--- config.mk ---
export PLATFORM = ihp-sg13g2
export DESIGN_NAME = ts_latency_meter_flat
export DESIGN_NICKNAME = d
export VERILOG_FILES = /design/src/rtl/ts_latency_meter_if.sv /design/src/rtl/ts_latency_meter.sv /design/src/flat_wrapper.sv
export SDC_FILE = /design/constraint.sdc
export NUM_CORES = 1
export LEC_CHECK = 0
export ABC_AREA = 1
export BUFFER_PORTS_ARGS = -buffer_cell sg13g2_buf_2
export CORE_ASPECT_RATIO = 1.25
export CORE_MARGIN = 20
export CORE_UTILIZATION = 26
export CTS_CLUSTER_DIAMETER = 150
export DETAILED_ROUTE_END_ITERATION = 10
export PLACE_DENSITY = 0.49
export SETUP_SLACK_MARGIN = 0.2
export SYNTH_ARGS = -nofsm -noshare
export SYNTH_HDL_FRONTEND = slang
export SYNTH_SLANG_ARGS = --single-unit
--- constraint.sdc ---
create_clock -name clk -period 3.5 [get_ports clk]
set_input_delay 0 -clock clk [delete_from_list [all_inputs] [get_ports clk]]
set_output_delay 0 -clock clk [all_outputs]
set_load 0.03 [all_outputs]
--- src/rtl/ts_latency_meter_if.sv ---
// ts_latency_meter_if: byte-wide AXI-Stream tap (no tready) observed by ts_latency_meter
interface ts_latency_meter_if;
  logic [7:0] tdata;
  logic tvalid;
  logic tlast;
  logic tuser;
  modport master (output tdata, tvalid, tlast, tuser);
  modport slave (input tdata, tvalid, tlast, tuser);
endinterface

--- src/rtl/ts_latency_meter.sv ---
// ts_latency_meter: passive stream monitor measuring one-way latency from an embedded 24-bit timestamp
// Define LATENCY_STATS_EN to add min/max latency tracking on lat_min/lat_max.
module ts_latency_meter #(
  parameter int TS_OFFSET = 14,
  parameter int ALARM_US = 1000,
  parameter int CNT_WIDTH = 32
) (
  input  logic                 clk,
  input  logic                 rst_n,
  input  logic [23:0]          timestamp,
  ts_latency_meter_if.slave    s_axis,
  input  logic                 stats_clear,
  output logic [23:0]          latency,
  output logic                 latency_valid,
  output logic                 short_frame,
  output logic                 late_alarm,
  output logic [CNT_WIDTH-1:0] frame_cnt,
  output logic [23:0]          lat_min,
  output logic [23:0]          lat_max
);
  localparam int CW = $clog2(TS_OFFSET + 4);
  localparam logic [CW-1:0] PRE_TS = CW'(TS_OFFSET > 0 ? TS_OFFSET - 1 : 0);
  localparam logic [CW-1:0] LAST_TS = CW'(TS_OFFSET + 2);
  localparam logic [CW-1:0] CNT_SAT = CW'(TS_OFFSET + 3);
  localparam logic [23:0] ALARM = 24'(ALARM_US);
  typedef enum logic [1:0] {SKIP, CAPT, BODY} state_t;
  localparam state_t START = state_t'(TS_OFFSET == 0 ? CAPT : SKIP);
  state_t state, nxt;
  logic [CW-1:0] cnt;
  logic [23:0] ts, rx_ts, new_lat;
  logic [CNT_WIDTH-1:0] cnt_base;
  logic beat, eof, done, meas, short_eof;
  assign beat = s_axis.tvalid;
  assign eof = beat & s_axis.tlast;
  // the third timestamp byte may itself be the tlast beat, so splice it in combinationally
  assign done = state == BODY || (state == CAPT && cnt == LAST_TS);
  assign rx_ts = state == BODY ? ts : {ts[15:0], s_axis.tdata};
  assign new_lat = timestamp - rx_ts;
  assign meas = eof & ~s_axis.tuser & done;
  assign short_eof = eof & ~s_axis.tuser & ~done;
  assign cnt_base = stats_clear ? '0 : frame_cnt;
  always_comb begin
    nxt = state;
    nxt = !beat ? state :
          s_axis.tlast ? START :
          state == SKIP && cnt == PRE_TS ? CAPT :
          state == CAPT && cnt == LAST_TS ? BODY : state;
  end
  always_ff @(posedge clk or negedge rst_n)
    if (!rst_n) state <= START;
    else state <= nxt;
  always_ff @(posedge clk or negedge rst_n)
    if (!rst_n) begin
      cnt <= '0;
      ts <= '0;
      latency <= '0;
      latency_valid <= 1'b0;
      short_frame <= 1'b0;
      late_alarm <= 1'b0;
      frame_cnt <= '0;
    end else begin
      cnt <= eof ? '0 : beat && cnt != CNT_SAT ? cnt + 1'b1 : cnt;
      ts <= beat && state == CAPT ? {ts[15:0], s_axis.tdata} : ts;
      latency <= meas ? new_lat : latency;
      latency_valid <= meas;
      short_frame <= short_eof;
      late_alarm <= meas && new_lat > ALARM;
      frame_cnt <= cnt_base + CNT_WIDTH'(meas && cnt_base != '1);
    end
`ifdef LATENCY_STATS_EN
  logic [23:0] min_base, max_base;
  assign min_base = stats_clear ? 24'hFFFFFF : lat_min;
  assign max_base = stats_clear ? 24'h000000 : lat_max;
  always_ff @(posedge clk or negedge rst_n)
    if (!rst_n) begin
      lat_min <= 24'hFFFFFF;
      lat_max <= 24'h000000;
    end else begin
      lat_min <= meas && new_lat < min_base ? new_lat : min_base;
      lat_max <= meas && new_lat > max_base ? new_lat : max_base;
    end
`else
  assign lat_min = 24'h0;
  assign lat_max = 24'h0;
`endif
endmodule
--- src/flat_wrapper.sv ---
// flat-port wrapper written by rule: the top's interface ports become plain ports
module ts_latency_meter_flat 
#(
  parameter int TS_OFFSET = 14,
  parameter int ALARM_US = 1000,
  parameter int CNT_WIDTH = 32
)
  (clk, rst_n, timestamp, stats_clear, latency, latency_valid, short_frame, late_alarm, frame_cnt, lat_min, lat_max, s_axis_tdata, s_axis_tvalid, s_axis_tlast, s_axis_tuser);
  ts_latency_meter_if s_axis_i ();
  input  logic clk;
  input  logic rst_n;
  input  logic [23:0] timestamp;
  input  logic stats_clear;
  output logic [23:0] latency;
  output logic latency_valid;
  output logic short_frame;
  output logic late_alarm;
  output logic [CNT_WIDTH-1:0] frame_cnt;
  output logic [23:0] lat_min;
  output logic [23:0] lat_max;
  input wire logic [$bits(s_axis_i.tdata)-1:0] s_axis_tdata;
  input wire logic [$bits(s_axis_i.tvalid)-1:0] s_axis_tvalid;
  input wire logic [$bits(s_axis_i.tlast)-1:0] s_axis_tlast;
  input wire logic [$bits(s_axis_i.tuser)-1:0] s_axis_tuser;
  assign s_axis_i.tdata = s_axis_tdata;
  assign s_axis_i.tvalid = s_axis_tvalid;
  assign s_axis_i.tlast = s_axis_tlast;
  assign s_axis_i.tuser = s_axis_tuser;
  ts_latency_meter #(.TS_OFFSET(TS_OFFSET), .ALARM_US(ALARM_US), .CNT_WIDTH(CNT_WIDTH)) u_core (.clk(clk), .rst_n(rst_n), .timestamp(timestamp), .s_axis(s_axis_i), .stats_clear(stats_clear), .latency(latency), .latency_valid(latency_valid), .short_frame(short_frame), .late_alarm(late_alarm), .frame_cnt(frame_cnt), .lat_min(lat_min), .lat_max(lat_max));
endmodule
==> Word level (Yosys, flattened, before mapping) <==
Index checks and enable logic that the tools add are counted.
W data, S select, Z words.
{ "classes": {"n_addsub": 3, "order_cmp": 1, "n_eq_ne": 6, "n_mux": 7, "bitwise_logic": 6, "reduce_logical": 11} }
{ "ops": {"columns": ["operator", "n"], "rows": [
  ["$add A32 B1 Y32", 1],
  ["$mux W32", 1],
  ["$ne A32 B32 Y1 const B", 1],
  ["$gt A24 B10 Y1 const B", 1],
  ["$mux W24", 1],
  ["$sub A24 B24 Y24", 1],
  ["$mux W5", 2],
  ["$logic_and A1 B1 Y1", 6],
  ["$mux W2", 3],
  ["$add A5 B1 Y5 const B", 1],
  ["$eq A5 B4 Y1 const B", 1],
  ["$eq A5 B5 Y1 const B", 1],
  ["$ne A5 B5 Y1 const B", 1],
  ["$and A1 B1 Y1", 4],
  ["$reduce_bool A3 Y1", 1],
  ["$eq A2 B1 Y1 const B", 1],
  ["$eq A2 B2 Y1 const B", 1],
  ["$logic_not A2 Y1", 1],
  ["$not A1 Y1", 2],
  ["$reduce_and A2 Y1", 1],
  ["$reduce_bool A2 Y1", 1],
  ["$logic_or A1 B1 Y1", 1]
]} }
{ "word_totals": {"regBits": 90, "output_inout_bits": 107} }

==> Longest topological paths before layout <==
Gate-level depths: netlist of run 1.
{ "depth": {"word_depth": 6, "depth_mapped": 33, "ltp_nobuf": 32} }

==> Worst setup path before layout of run 1 <==
Ideal clock, no wire load.
{ "synth_timing": {"path_kind": "reg2reg", "from": "register u_core.state[0]", "to": "register u_core.late_alarm", "setup_ns": 0.118, "arrival_ns": 2.063, "path_slack_ns": 1.318, "stages_incl_launch_ff": 28, "path_cell_list": "dfrbpq_1 -> inv_8 -> nand2_2 -> buf_8 -> o21ai_1 -> xor2_1 -> o21ai_1 -> nand2_2 -> nand3_1 -> nand3_1 -> nand2_2 -> nand2_2 -> nand2_2 -> nand3_1 -> nand2_2 -> nand3_1 -> nand2_1 -> nand2_1 -> nor2_2 -> nand2_1 -> nor2_2 -> nand2_2 -> nor3_2 -> nand3_1 -> nor2_2 -> nand3_1 -> nand2_1 -> nand2_2"} }
{ "synth_between": {"elab_chain_len": 5, "word_cells_on_any_way": 9, "classes_between": "1 x add/sub; 1 x order compare; 2 x eq/ne; 1 x mux; 1 x bitwise; 3 x reduce/logical"} }
{ "synth_lines": {"columns": ["element", "line_no", "rtl"], "rows": [
  ["start, declared", "ts_latency_meter.sv:28", "state_t state, nxt;"],
  ["start signal, assigned", "ts_latency_meter.sv:51", "else state <= nxt;"],
  ["$eq A2 B2 Y1 or $eq A2 B1 Y1 (tied branches)", "ts_latency_meter.sv:36, ts_latency_meter.sv:37", null],
  ["$mux W24 or $logic_and A1 B1 Y1 (tied branches)", "ts_latency_meter.sv:37, ts_latency_meter.sv:36", null],
  ["$sub A24 B24 Y24 or $logic_or A1 B1 Y1 (tied branches)", "ts_latency_meter.sv:38, ts_latency_meter.sv:36", null],
  ["$gt A24 B10 Y1 or $and A1 B1 Y1 (tied branches)", "ts_latency_meter.sv:67, ts_latency_meter.sv:39", null],
  ["$logic_and A1 B1 Y1 (*)", "ts_latency_meter.sv:67", "late_alarm <= meas && new_lat > ALARM;"],
  ["end signal, assigned", "ts_latency_meter.sv:67", null],
  ["end, declared", "ts_latency_meter.sv:16", "output logic late_alarm,"]
]} }
Mark *: on every way between the ends. The rest lies on a longest branch, timed or not.
A chain may end at the register's enable or synchronous reset.

==> Worst setup path in the final report of run 1 <==
Same ends and word-level chain as after synthesis.

==> run metrics, run 1 <==
number of gates resized after CTS 0; Syn Area/Cell 13.6 um^2; Synthesis Warnings 1; Fin. Hold Viols 0; initial drt markers 165; Rows 57; r2r endpoint u_core.late_alarm$_DFF_PN0_; Die W 215 um; internal power 2.43 mW; CTS clk-pin slew, worst paths 0.03 ns; CP endpoint u_core.late_alarm$_DFF_PN0_; number of global-route vias before repair 4915; routed wl Metal4 194 um; total gr overflow 0; Slew Viols, Final 0; wirelength, routed 22.3 mm; highest routed layer Metal4; setup bufs post-CTS 0; register area share after synthesis 0.443; register bit count reported by yosys 90; Synth-to-Final Area Change 20.2%; Root Buffer Master buf_8; Worst Setup End Kind register; Max rail drop VDD 0.00211 V; Mapped Area 9940 um^2; setup violators final 0; CTS tree done; violated checks max-fanout violations; Syn Inst Count ~730; Clock Path Buffers 2; relative slew slack 0.894; WL Metal2 12.4 mm; residual DRC count 0; fin util 0.318; Switching Power around 0.75 mW; clock network power share 0.322; switch share 0.236; final instance count without filler cells 887; WP data required 3.69 ns; first-pass GRT wire length between 30 and 40 mm; htree depth 4; crit path kind reg -> reg; Pleak 1650 nW; WP data arrival 2.69 ns; routed wl Metal3 9.66 mm; initial core utilization 0.264; worst setup path startpoint u_core.state[0]$_DFFE_PN0P_; antenna viol nets, final 0; Slew @ Worst Pin 0.265 ns; combinational share of power 0.180; initial antenna violation count 0; most common cell after layout, fill and taps aside nand2_1; Setup TNS 0 ns; Max Clock Freq approximately 400 MHz; most frequent cells in the layout nand2_1, buf_2, nor2_1, dfrbpq_1, inv_1; R2R setup slack about 1 ns; Max-cap violations 0; largest net degree at the start of global routing 17; Vias 4744; num ports 145; PD cells ~270 nW/um^2; Synth cell types 33; Hold Crit Class in -> reg; critical path peak fanout 7; Reg2Reg Launch Point u_core.state[0]$_DFFE_PN0P_; Crit path top cell by count nand2_2; unrepaired setup endpoints after global routing false; CP Launch Type register; ANT cells 0; CP max-delay cell dfrbpq_1; placed cells between 800 and 900; clk_skew 0.00261 ns; TritonCTS buffer count 17; TritonCTS Sinks 90; All-Layer GR Usage 0.0543; Wirelength per Cell 25.1 um; Skew-Pair Late Insertion Delay around 0.30 ns; Routability Congestion 0.540; via/cell ratio 5.35; fin crit period around 2.5 ns; TritonRoute pass-1 iters 4; max incr delay on CP 0.23 ns; number of port buffers 96; period utilization 0.715; status finished with violations; # Taps 0; worst-case reg-to-reg path depth 29; Net count, final 921; layout cell share with drive strength beyond 1 0.177; Die Footprint 55600 um^2; Synth Flop Type dfrbpq_1; sequential share of power 0.498; Post-DP HPWL around 19 mm; core box area around 38000 um^2; max-fanout violation count 1; die height ~260 um
-- power groups by stage --
stage / logic (mW) / clock network [mW] / registers (mW)
final: 0.573 / 1.02 / 1.58
after global routing: 0.640 / 1.09 / 1.59
after CTS: 0.586 / 1.05 / 1.59
after detailed placement: 0.575 / 0 / 1.60
after global placement: 0.578 / 0 / 1.60
after floorplan: 0.288 / 0 / 1.68
-- critical path, delay by kind of cell, from the launching register on --
family          cells  cell delay (ns)
compound gates      2             0.21
buf+inv             2             0.18
flops               1             0.23
simple gates       25             1.78
-- metrics by stage --
step	cell area (um^2)	setup WS, ns	total power [mW]	hold slack [ns]
after CTS	12000	0.958	3.22	0.0601
final	12000	0.999	3.18	0.0699
after detailed placement	10900	0.968	2.17	0.138
after floorplan	10300	1.32	1.97	0.0587
after global placement	10900	1.02	2.17	0.145
after global routing	12000	0.703	3.32	0.104
-- Yosys cell counts, types with 2 or more instances --
master	instances	share of area
a21oi_1	50	0.046
and2_1	2	0.0018
nor4_1	4	0.0044
nor2b_1	20	0.018
nand2b_1	12	0.011
xnor2_1	28	0.041
nand3b_1	3	0.0038
mux2_1	11	0.020
nand3_1	33	0.030
a22oi_1	2	0.0022
dfrbpq_1	90	0.44
nor3_1	14	0.013
nor2_2	7	0.0077
and3_1	3	0.0038
inv_1	82	0.045
nand4_1	5	0.0055
xor2_1	11	0.016
o21ai_1	39	0.036
inv_8	2	0.0036
buf_4	4	0.0058
buf_1	59	0.043
nand2_2	31	0.034
nor2_1	91	0.066
nand2_1	120	0.088
-- layout make-up --
cell class / count / area, um^2
Clock buffer: 17 / 749
Clock inverter: 6 / 32.7
Fill cell: 2562 / 25700
Inverter: 85 / 490
Multi-Input combinational cell: 491 / 4520
Sequential cell: 90 / 4410
Tie cell: 48 / 348
Timing Repair Buffer: 150 / 1410
-- logic make-up after synthesis --
family | count (synthesis) | share of synthesized area
simple gates | 348 | 0.291
buf+inv | 150 | 0.101
compound gates | 93 | 0.0861
flops | 90 | 0.443
xor+xnor | 39 | 0.0569
mux | 11 | 0.0201
other cells | 1 | 0.000730
-- layer usage --
| layer | track usage | vias up |
|---|---|---|
| Metal5 | 0 | - |
| Metal4 | 0 | 0 |
| Metal3 | 0.0854 | 40 |
| Metal2 | 0.137 | 2111 |
| Metal1 | - | 2593 |
-- state kept, by name, summed over array words and instances (netlist names) --
name,flops
u_core.ts,24
u_core.latency,24
u_core.short_frame,1
u_core.state,2
u_core.late_alarm,1
u_core.cnt,5
u_core.latency_valid,1
u_core.frame_cnt,32
-- worst min-delay path by stage --
stage	slack, ns	from	endpoint	cells past startpoint
floorplan	0.06	s_axis_tuser	u_core.short_frame$_DFF_PN0_	1
global placement	0.15	s_axis_tuser	u_core.short_frame$_DFF_PN0_	2
detailed placement	0.14	s_axis_tuser	u_core.short_frame$_DFF_PN0_	2
CTS	0.06	timestamp[23]	u_core.latency[23]$_DFFE_PN0P_	6
global route	0.10	timestamp[23]	u_core.latency[23]$_DFFE_PN0P_	6
finish	0.07	timestamp[23]	u_core.latency[23]$_DFFE_PN0P_	6
-- what timing repair did --
| action | in CTS | in global routing |
|---|---|---|
| hold buffers | 16 | 0 |
| setup endpoints to repair | 0 | 0 |
| endpoints found under the hold margin | 19 | 0 |
Note: power is estimated with default switching activity, not from simulation.
==> run 2, diff against run 1 <==
- clock period: 3.5 -> 2.32 ns (I/O delays scaled with it)
==> run 2 against run 1 <==
  * The run still ends with max-fanout violations unresolved
  * Global-route usage is 0.25 points higher
  * Via count up 6.7%
  * Design area increased by 7.2%
  * First-iteration DRC count increased by 25%
  * Critical path type unchanged
  * Utilization is 2.3 points higher
  * Clock skew about the same
  * Sequential share of layout area fell by 2.5 points
  * Count of clock-buffer cells in the layout increased by 8
  * Critical endpoint unchanged
  * Die area stayed put
==> run metrics, run 2 (same netlist as run 1, synthesis figures left out) <==
setup violators final 0 (unchanged); PD cells 384 nW/um^2 (+44%); first-pass GRT wire length 35.2 mm (+5.6%); max incr delay on CP 0.21 ns (-0.02 ns); sequential share of power 0.486 (-0.012); Pleak 1610 nW (-2.5%); Routability Congestion 0.535 (-1.0%); status finished with violations; ANT cells 0 (unchanged); switch share 0.237 (+0.00109); number of port buffers 96 (unchanged); Slew @ Worst Pin 0.251 ns (-0.0138 ns); CP Launch Type register; max-fanout violation count 1 (unchanged); R2R setup slack 0.01 ns (-0.99 ns); violated checks max-fanout violations; Hold Crit Class in -> reg; Die Footprint 55600 um^2 (unchanged); crit path kind reg -> reg; initial antenna violation count 0 (unchanged); Post-DP HPWL 18.8 mm (+0.77%); Max-cap violations 0 (unchanged); Rows 57 (unchanged); Switching Power 1.17 mW (+55%); TritonCTS Sinks 90 (unchanged); core box area 37600 um^2 (unchanged); Hold WS 0.0667 ns (-0.00318 ns); clock network power share 0.323 (about the same); initial drt markers 206 (+25%); period utilization 0.995 (+0.280); relative slew slack 0.900 (+0.00551); Die W 215 um (unchanged); All-Layer GR Usage 0.0568 (+0.00248); total gr overflow 0 (unchanged); wirelength, routed 23.2 mm (+4.0%); Skew-Pair Late Insertion Delay 0.30 ns (about the same); CP max-delay cell dfrbpq_2; clk_skew 0.00292 ns (+0.000308 ns); CTS tree done; Net count, final 1001 (+8.7%); # Taps 0 (unchanged); Max rail drop VDD 0.00586 V (+180%); Reg with most FFs u_core.frame_cnt; unrepaired setup endpoints after global routing true; TritonCTS buffer count 17 (unchanged); Max Clock Freq 433 MHz (+8.4%); die height 259 um (unchanged); Vias 5062 (+6.7%); htree depth 4 (unchanged); antenna viol nets, final 0 (unchanged); placed cell areas 11200 um^2 (+2.7%); most frequent cells in the layout buf_1, nand2_1, buf_2, dfrbpq_1, inv_1; initial core utilization 0.264 (unchanged); via/cell ratio 5.19 (-2.9%); Slew Viols, Final 0 (unchanged); number of global-route vias before repair 5295 (+7.7%); CTS clk-pin slew, worst paths 0.03 ns (about the same); Clock Path Buffers 2 (unchanged); Root Buffer Master buf_8; Fin. Hold Viols 0 (unchanged); num ports 145 (unchanged); WP data required 2.51 ns (-1.18 ns); Wirelength per Cell 23.8 um (-5.4%); max reg flops 32 (unchanged); largest net degree at the start of global routing 17 (unchanged); fillcell total 2518 (-1.7%); Synth-to-Final Area Change 28.9%; internal power 3.75 mW (+55%); Worst Setup End Kind register; critical path peak fanout 7 (unchanged); top flop regs u_core.frame_cnt: 32 flops, u_core.latency: 24 flops, u_core.ts: 24 flops; final instance area 12800 um^2 (+7.2%); Crit path top cell by count nand2_2; WP data arrival 2.49 ns (-0.20 ns); residual DRC count 0 (unchanged); layout cell share with drive strength beyond 1 0.212 (+0.0353); combinational share of power 0.191 (+0.011); fin crit period 2.31 ns (-0.194 ns); TritonRoute pass-1 iters 5 (+1); most common cell after layout, fill and taps aside buf_1
run 2: cell types whose count changed in the layout (fill, tap and decap cells not counted), sizes merged:
cell,before,now
dlygate4sd3,16,17
buf,151,238
run 2: worst max-delay path: cells and delay by family (launching register included):
kind | cells | cell delay [ns]
buffers and inverters | 1 | 0.03
AO/OA/AOI/OAI | 2 | 0.30
flip-flops | 1 | 0.21
AND/OR/NAND/NOR | 22 | 1.53
XOR/XNOR | 1 | 0.11
run 2: power groups by stage:
| stage | clock network, mW | logic (mW) | registers [mW] |
|---|---|---|---|
| 4_1_cts | 1.63 | 0.930 | 2.40 |
| 6_report | 1.59 | 0.938 | 2.39 |
| 2_1_floorplan | 0 | 0.436 | 2.54 |
| 3_5_place_dp | 0 | 0.899 | 2.42 |
| 5_1_grt | 1.70 | 1.05 | 2.41 |
| 3_3_place_gp | 0 | 0.897 | 2.42 |
run 2: through the flow:
step / std cells / setup TNS (ns) / power (mW) / util / setup slack, ns
2_1_floorplan: 779 / 0 / 2.98 / - / 0.169
3_3_place_gp: 886 / 0 / 3.31 / 0.298 / 0.0395
3_5_place_dp: 886 / 0 / 3.32 / 0.298 / 0.000973
4_1_cts: 954 / 0 / 4.96 / 0.332 / 0.0362
5_1_grt: 975 / -1.05 / 5.16 / 0.341 / -0.228
6_report: 975 / 0 / 4.92 / 0.341 / 0.0125
run 2: final cells by class:
class,instances,area (um^2),share of cell area
Timing Repair Buffer,230,2040,0.159
Inverter,85,494,0.0385
Multi-Input combinational cell,491,4680,0.365
Sequential cell,90,4410,0.344
Clock inverter,6,32.7,0.00255
Clock buffer,25,807,0.0630
Tie cell,48,348,0.0272
run 2: per-layer routing:
| metal | vias to the layer above | global-route usage | routed length (um) |
|---|---|---|---|
| Metal1 | 2768 | - | - |
| Metal2 | 2233 | 0.143 | 13100 |
| Metal3 | 59 | 0.0896 | 9850 |
| Metal4 | 2 | 0 | 245 |
| Metal5 | - | 0 | 2 |
run 2: final timing paths:
kind / from / depth (start not counted) / end
max reg2reg: u_core.state[0]$_DFFE_PN0P_ / 26 / u_core.late_alarm$_DFF_PN0_
max: u_core.state[0]$_DFFE_PN0P_ / 26 / u_core.late_alarm$_DFF_PN0_
max in group asynchronous: rst_n / 5 / u_core.frame_cnt[29]$_DFF_PN0_
min reg2reg: u_core.ts[15]$_DFFE_PN0P_ / 2 / u_core.ts[15]$_DFFE_PN0P_
min in group asynchronous: rst_n / 2 / u_core.ts[20]$_DFFE_PN0P_
min: stats_clear / 4 / u_core.frame_cnt[23]$_DFF_PN0_
run 2: what timing repair did:
item,in CTS,in global routing
gates resized for setup,12,32
hold buffers,16,2
setup buffers,21,20
hold endpoints to repair,21,3
setup endpoints to repair,17,30
pin swaps,7,26
==> run 3, diff against run 2 <==
- PLACE_DENSITY: 0.49 -> 0.48
- TNS_END_PERCENT: unset -> 1
==> run 3 against run 2 <==
  * The run still ends with max-fanout violations unresolved
  * Global-route usage decreased by 0.051 points
  * Via count decreased by 2.6%
  * Register-to-register slack improved by 0.04 ns
  * Design area decreased by 2.0%
  * Clock skew increased by 0.0028 ns
  * Sequential cell count unchanged
  * Largest cell class unchanged
  * Worst setup slack improved by 0.044 ns
  * Clock power about the same
  * First-iteration DRC count decreased by 15%
  * Fmax increased by 2.0%
==> run metrics, run 3 (same netlist as run 1, synthesis figures left out) <==
Max Clock Freq 442 MHz (+2.0%); number of port buffers 96 (unchanged); Worst Setup End Kind register; number of global-route vias before repair 5156 (-2.6%); Pleak 1620 nW (+0.53%); final setup margin 0.0568 ns (+0.0443 ns); fillcell total 2551 (+1.3%); Max rail drop VDD 0.00729 V (+24%); CP delay by family, top simple AND/OR/NAND/NOR gates; via/cell ratio 5.17 (-0.38%); final instance count without filler cells 953 (-2.3%); routed wl Metal4 255 um (+4.1%); Critical path buffers and inverters 2 (+1); Reg2Reg Launch Point u_core.state[0]$_DFFE_PN0P_; All-Layer GR Usage 0.0563 (-0.000511); max-fanout violation count 1 (unchanged); setup violators final 0 (unchanged); Vias 4929 (-2.6%); Routability Congestion 0.537 (+0.51%); Hold Crit Class in -> reg; Slew Viols, Final 0 (unchanged); core box area 37600 um^2 (unchanged); antenna viol nets, final 0 (unchanged); ANT cells 0 (unchanged); WL Metal2 12.9 mm (-1.2%); critical path peak fanout 8 (+1); initial core utilization 0.264 (unchanged); Die Footprint 55600 um^2 (unchanged); Place WS 0.0311 ns (+0.0301 ns); Rows 57 (unchanged); status finished with violations; TritonRoute pass-1 iters 4 (-1); WP data arrival 2.45 ns (-0.04 ns); Synth-to-Final Area Change 26.3%; Max-cap violations 0 (unchanged); footprint of the multi-input gates 4600 um^2 (-1.7%); TritonCTS Sinks 90 (unchanged); WP data required 2.51 ns (about the same); residual DRC count 0 (unchanged); total gr overflow 0 (unchanged); Fin. Hold Viols 0 (unchanged); Post-DP HPWL 19.0 mm (+1.6%); most common cell after layout, fill and taps aside nand2_1; first-pass GRT wire length 34.5 mm (-2.0%); period utilization 0.976 (-0.0191); worst setup path startpoint u_core.state[0]$_DFFE_PN0P_; highest routed layer Metal4; routed wl Metal3 9.98 mm (+1.3%); Clock Path Buffers 2 (unchanged); CTS clk-pin slew, worst paths 0.03 ns (about the same); num ports 145 (unchanged); max reg flops 32 (unchanged); TritonCTS buffer count 17 (unchanged); CP Launch Type register; CTS tree done; max incr delay on CP 0.21 ns (about the same); most frequent cells in the layout nand2_1, buf_2, buf_1; wirelength, routed 23.2 mm (-0.10%); top flop regs u_core.frame_cnt: 32 flops, u_core.latency: 24 flops, u_core.ts: 24 flops; Skew-Pair Late Insertion Delay 0.30 ns (about the same); Seq. cell area 4410 um^2 (unchanged); die height 259 um (unchanged); CP max-delay cell dfrbpq_2; initial antenna violation count 0 (unchanged); crit path kind reg -> reg; # Taps 0 (unchanged); htree depth 4 (unchanged); layout cell share with drive strength beyond 1 0.193 (-0.0192); unrepaired setup endpoints after global routing true; violated checks max-fanout violations; Wirelength per Cell 24.3 um (+2.2%); placed cells 889 (+0.34%); Slew @ Worst Pin 0.302 ns (+0.0502 ns); PD cells 391 nW/um^2 (+1.9%); Hold Path Origin stats_clear; Die W 215 um (unchanged); relative slew slack 0.880 (-0.0200); clk_skew 0.00574 ns (+0.00281 ns); Net count, final 979 (-2.2%); fin crit period 2.26 ns (-0.0443 ns); initial drt markers 175 (-15%); Reg with most FFs u_core.frame_cnt; Crit path top cell by count nand2_2; Root Buffer Master buf_8; largest net degree at the start of global routing 17 (unchanged); Setup TNS 0 ns (unchanged)
-- run 3: changes by cell type in the layout (fill, tap and decap cells not counted), moves of 3 or more --
cell | before | now
nor2_1 | 85 | 88
nand2_2 | 47 | 38
buf_1 | 114 | 95
nor2_2 | 13 | 10
nand2_1 | 104 | 113
-- run 3: final cells by class --
cell class,instances,share of cell area
flip-flops and latches,90,0.351
inverters,85,0.0390
clock buffers,25,0.0643
tie cells,48,0.0277
repair buffers,208,0.149
clock inverters,6,0.00260
multi-input cells,491,0.366
-- run 3: where the power goes --
group | switching [mW] | internal (mW)
logic | 0.573 | 0.345
registers | 0.0775 | 2.32
clock network | 0.522 | 1.08
total | 1.17 | 3.74
-- run 3: timing repair --
action,in CTS,in global routing
endpoints found under the hold margin,18,0
gates resized for setup,2,13
hold buffers,16,0
gates cloned,0,0
setup endpoints to repair,19,28
setup buffers,14,3
pin swaps,6,13
-- run 3: worst register-to-register path: cells and delay by family, from the launching register on --
family	cells	stage delay, ns
XOR/XNOR	1	0.15
flip-flops	1	0.21
buffers and inverters	2	0.15
AO/OA/AOI/OAI	1	0.13
AND/OR/NAND/NOR	22	1.52
-- run 3: layer usage --
metal / vias up / global-route usage
Metal5: - / 0
Metal4: 0 / 0
Metal3: 33 / 0.0874
Metal2: 2179 / 0.144
Metal1: 2717 / -
-- run 3: final timing paths --
check | to | slack, ns | cells after the start
min in group asynchronous | u_core.ts[22]$_DFFE_PN0P_ | 0.06 | 2
worst max-delay path | u_core.late_alarm$_DFF_PN0_ | 0.06 | 26
worst min-delay path | u_core.frame_cnt[10]$_DFF_PN0_ | 0.02 | 4
worst max register to register | u_core.late_alarm$_DFF_PN0_ | 0.06 | 26
max in group asynchronous | u_core.latency[5]$_DFFE_PN0P_ | 1.61 | 4
worst min register to register | u_core.ts[13]$_DFFE_PN0P_ | 0.29 | 2
-- run 3: per-stage QoR --
step	hold slack (ns)	util	cell area (um^2)	total power, mW
2_1_floorplan	0.0587	-	10300	2.98
3_3_place_gp	0.146	0.299	11300	3.31
3_5_place_dp	0.143	0.299	11300	3.31
4_1_cts	0.00199	0.331	12500	4.97
5_1_grt	0.0205	0.334	12600	5.15
6_report	0.0250	0.334	12600	4.92
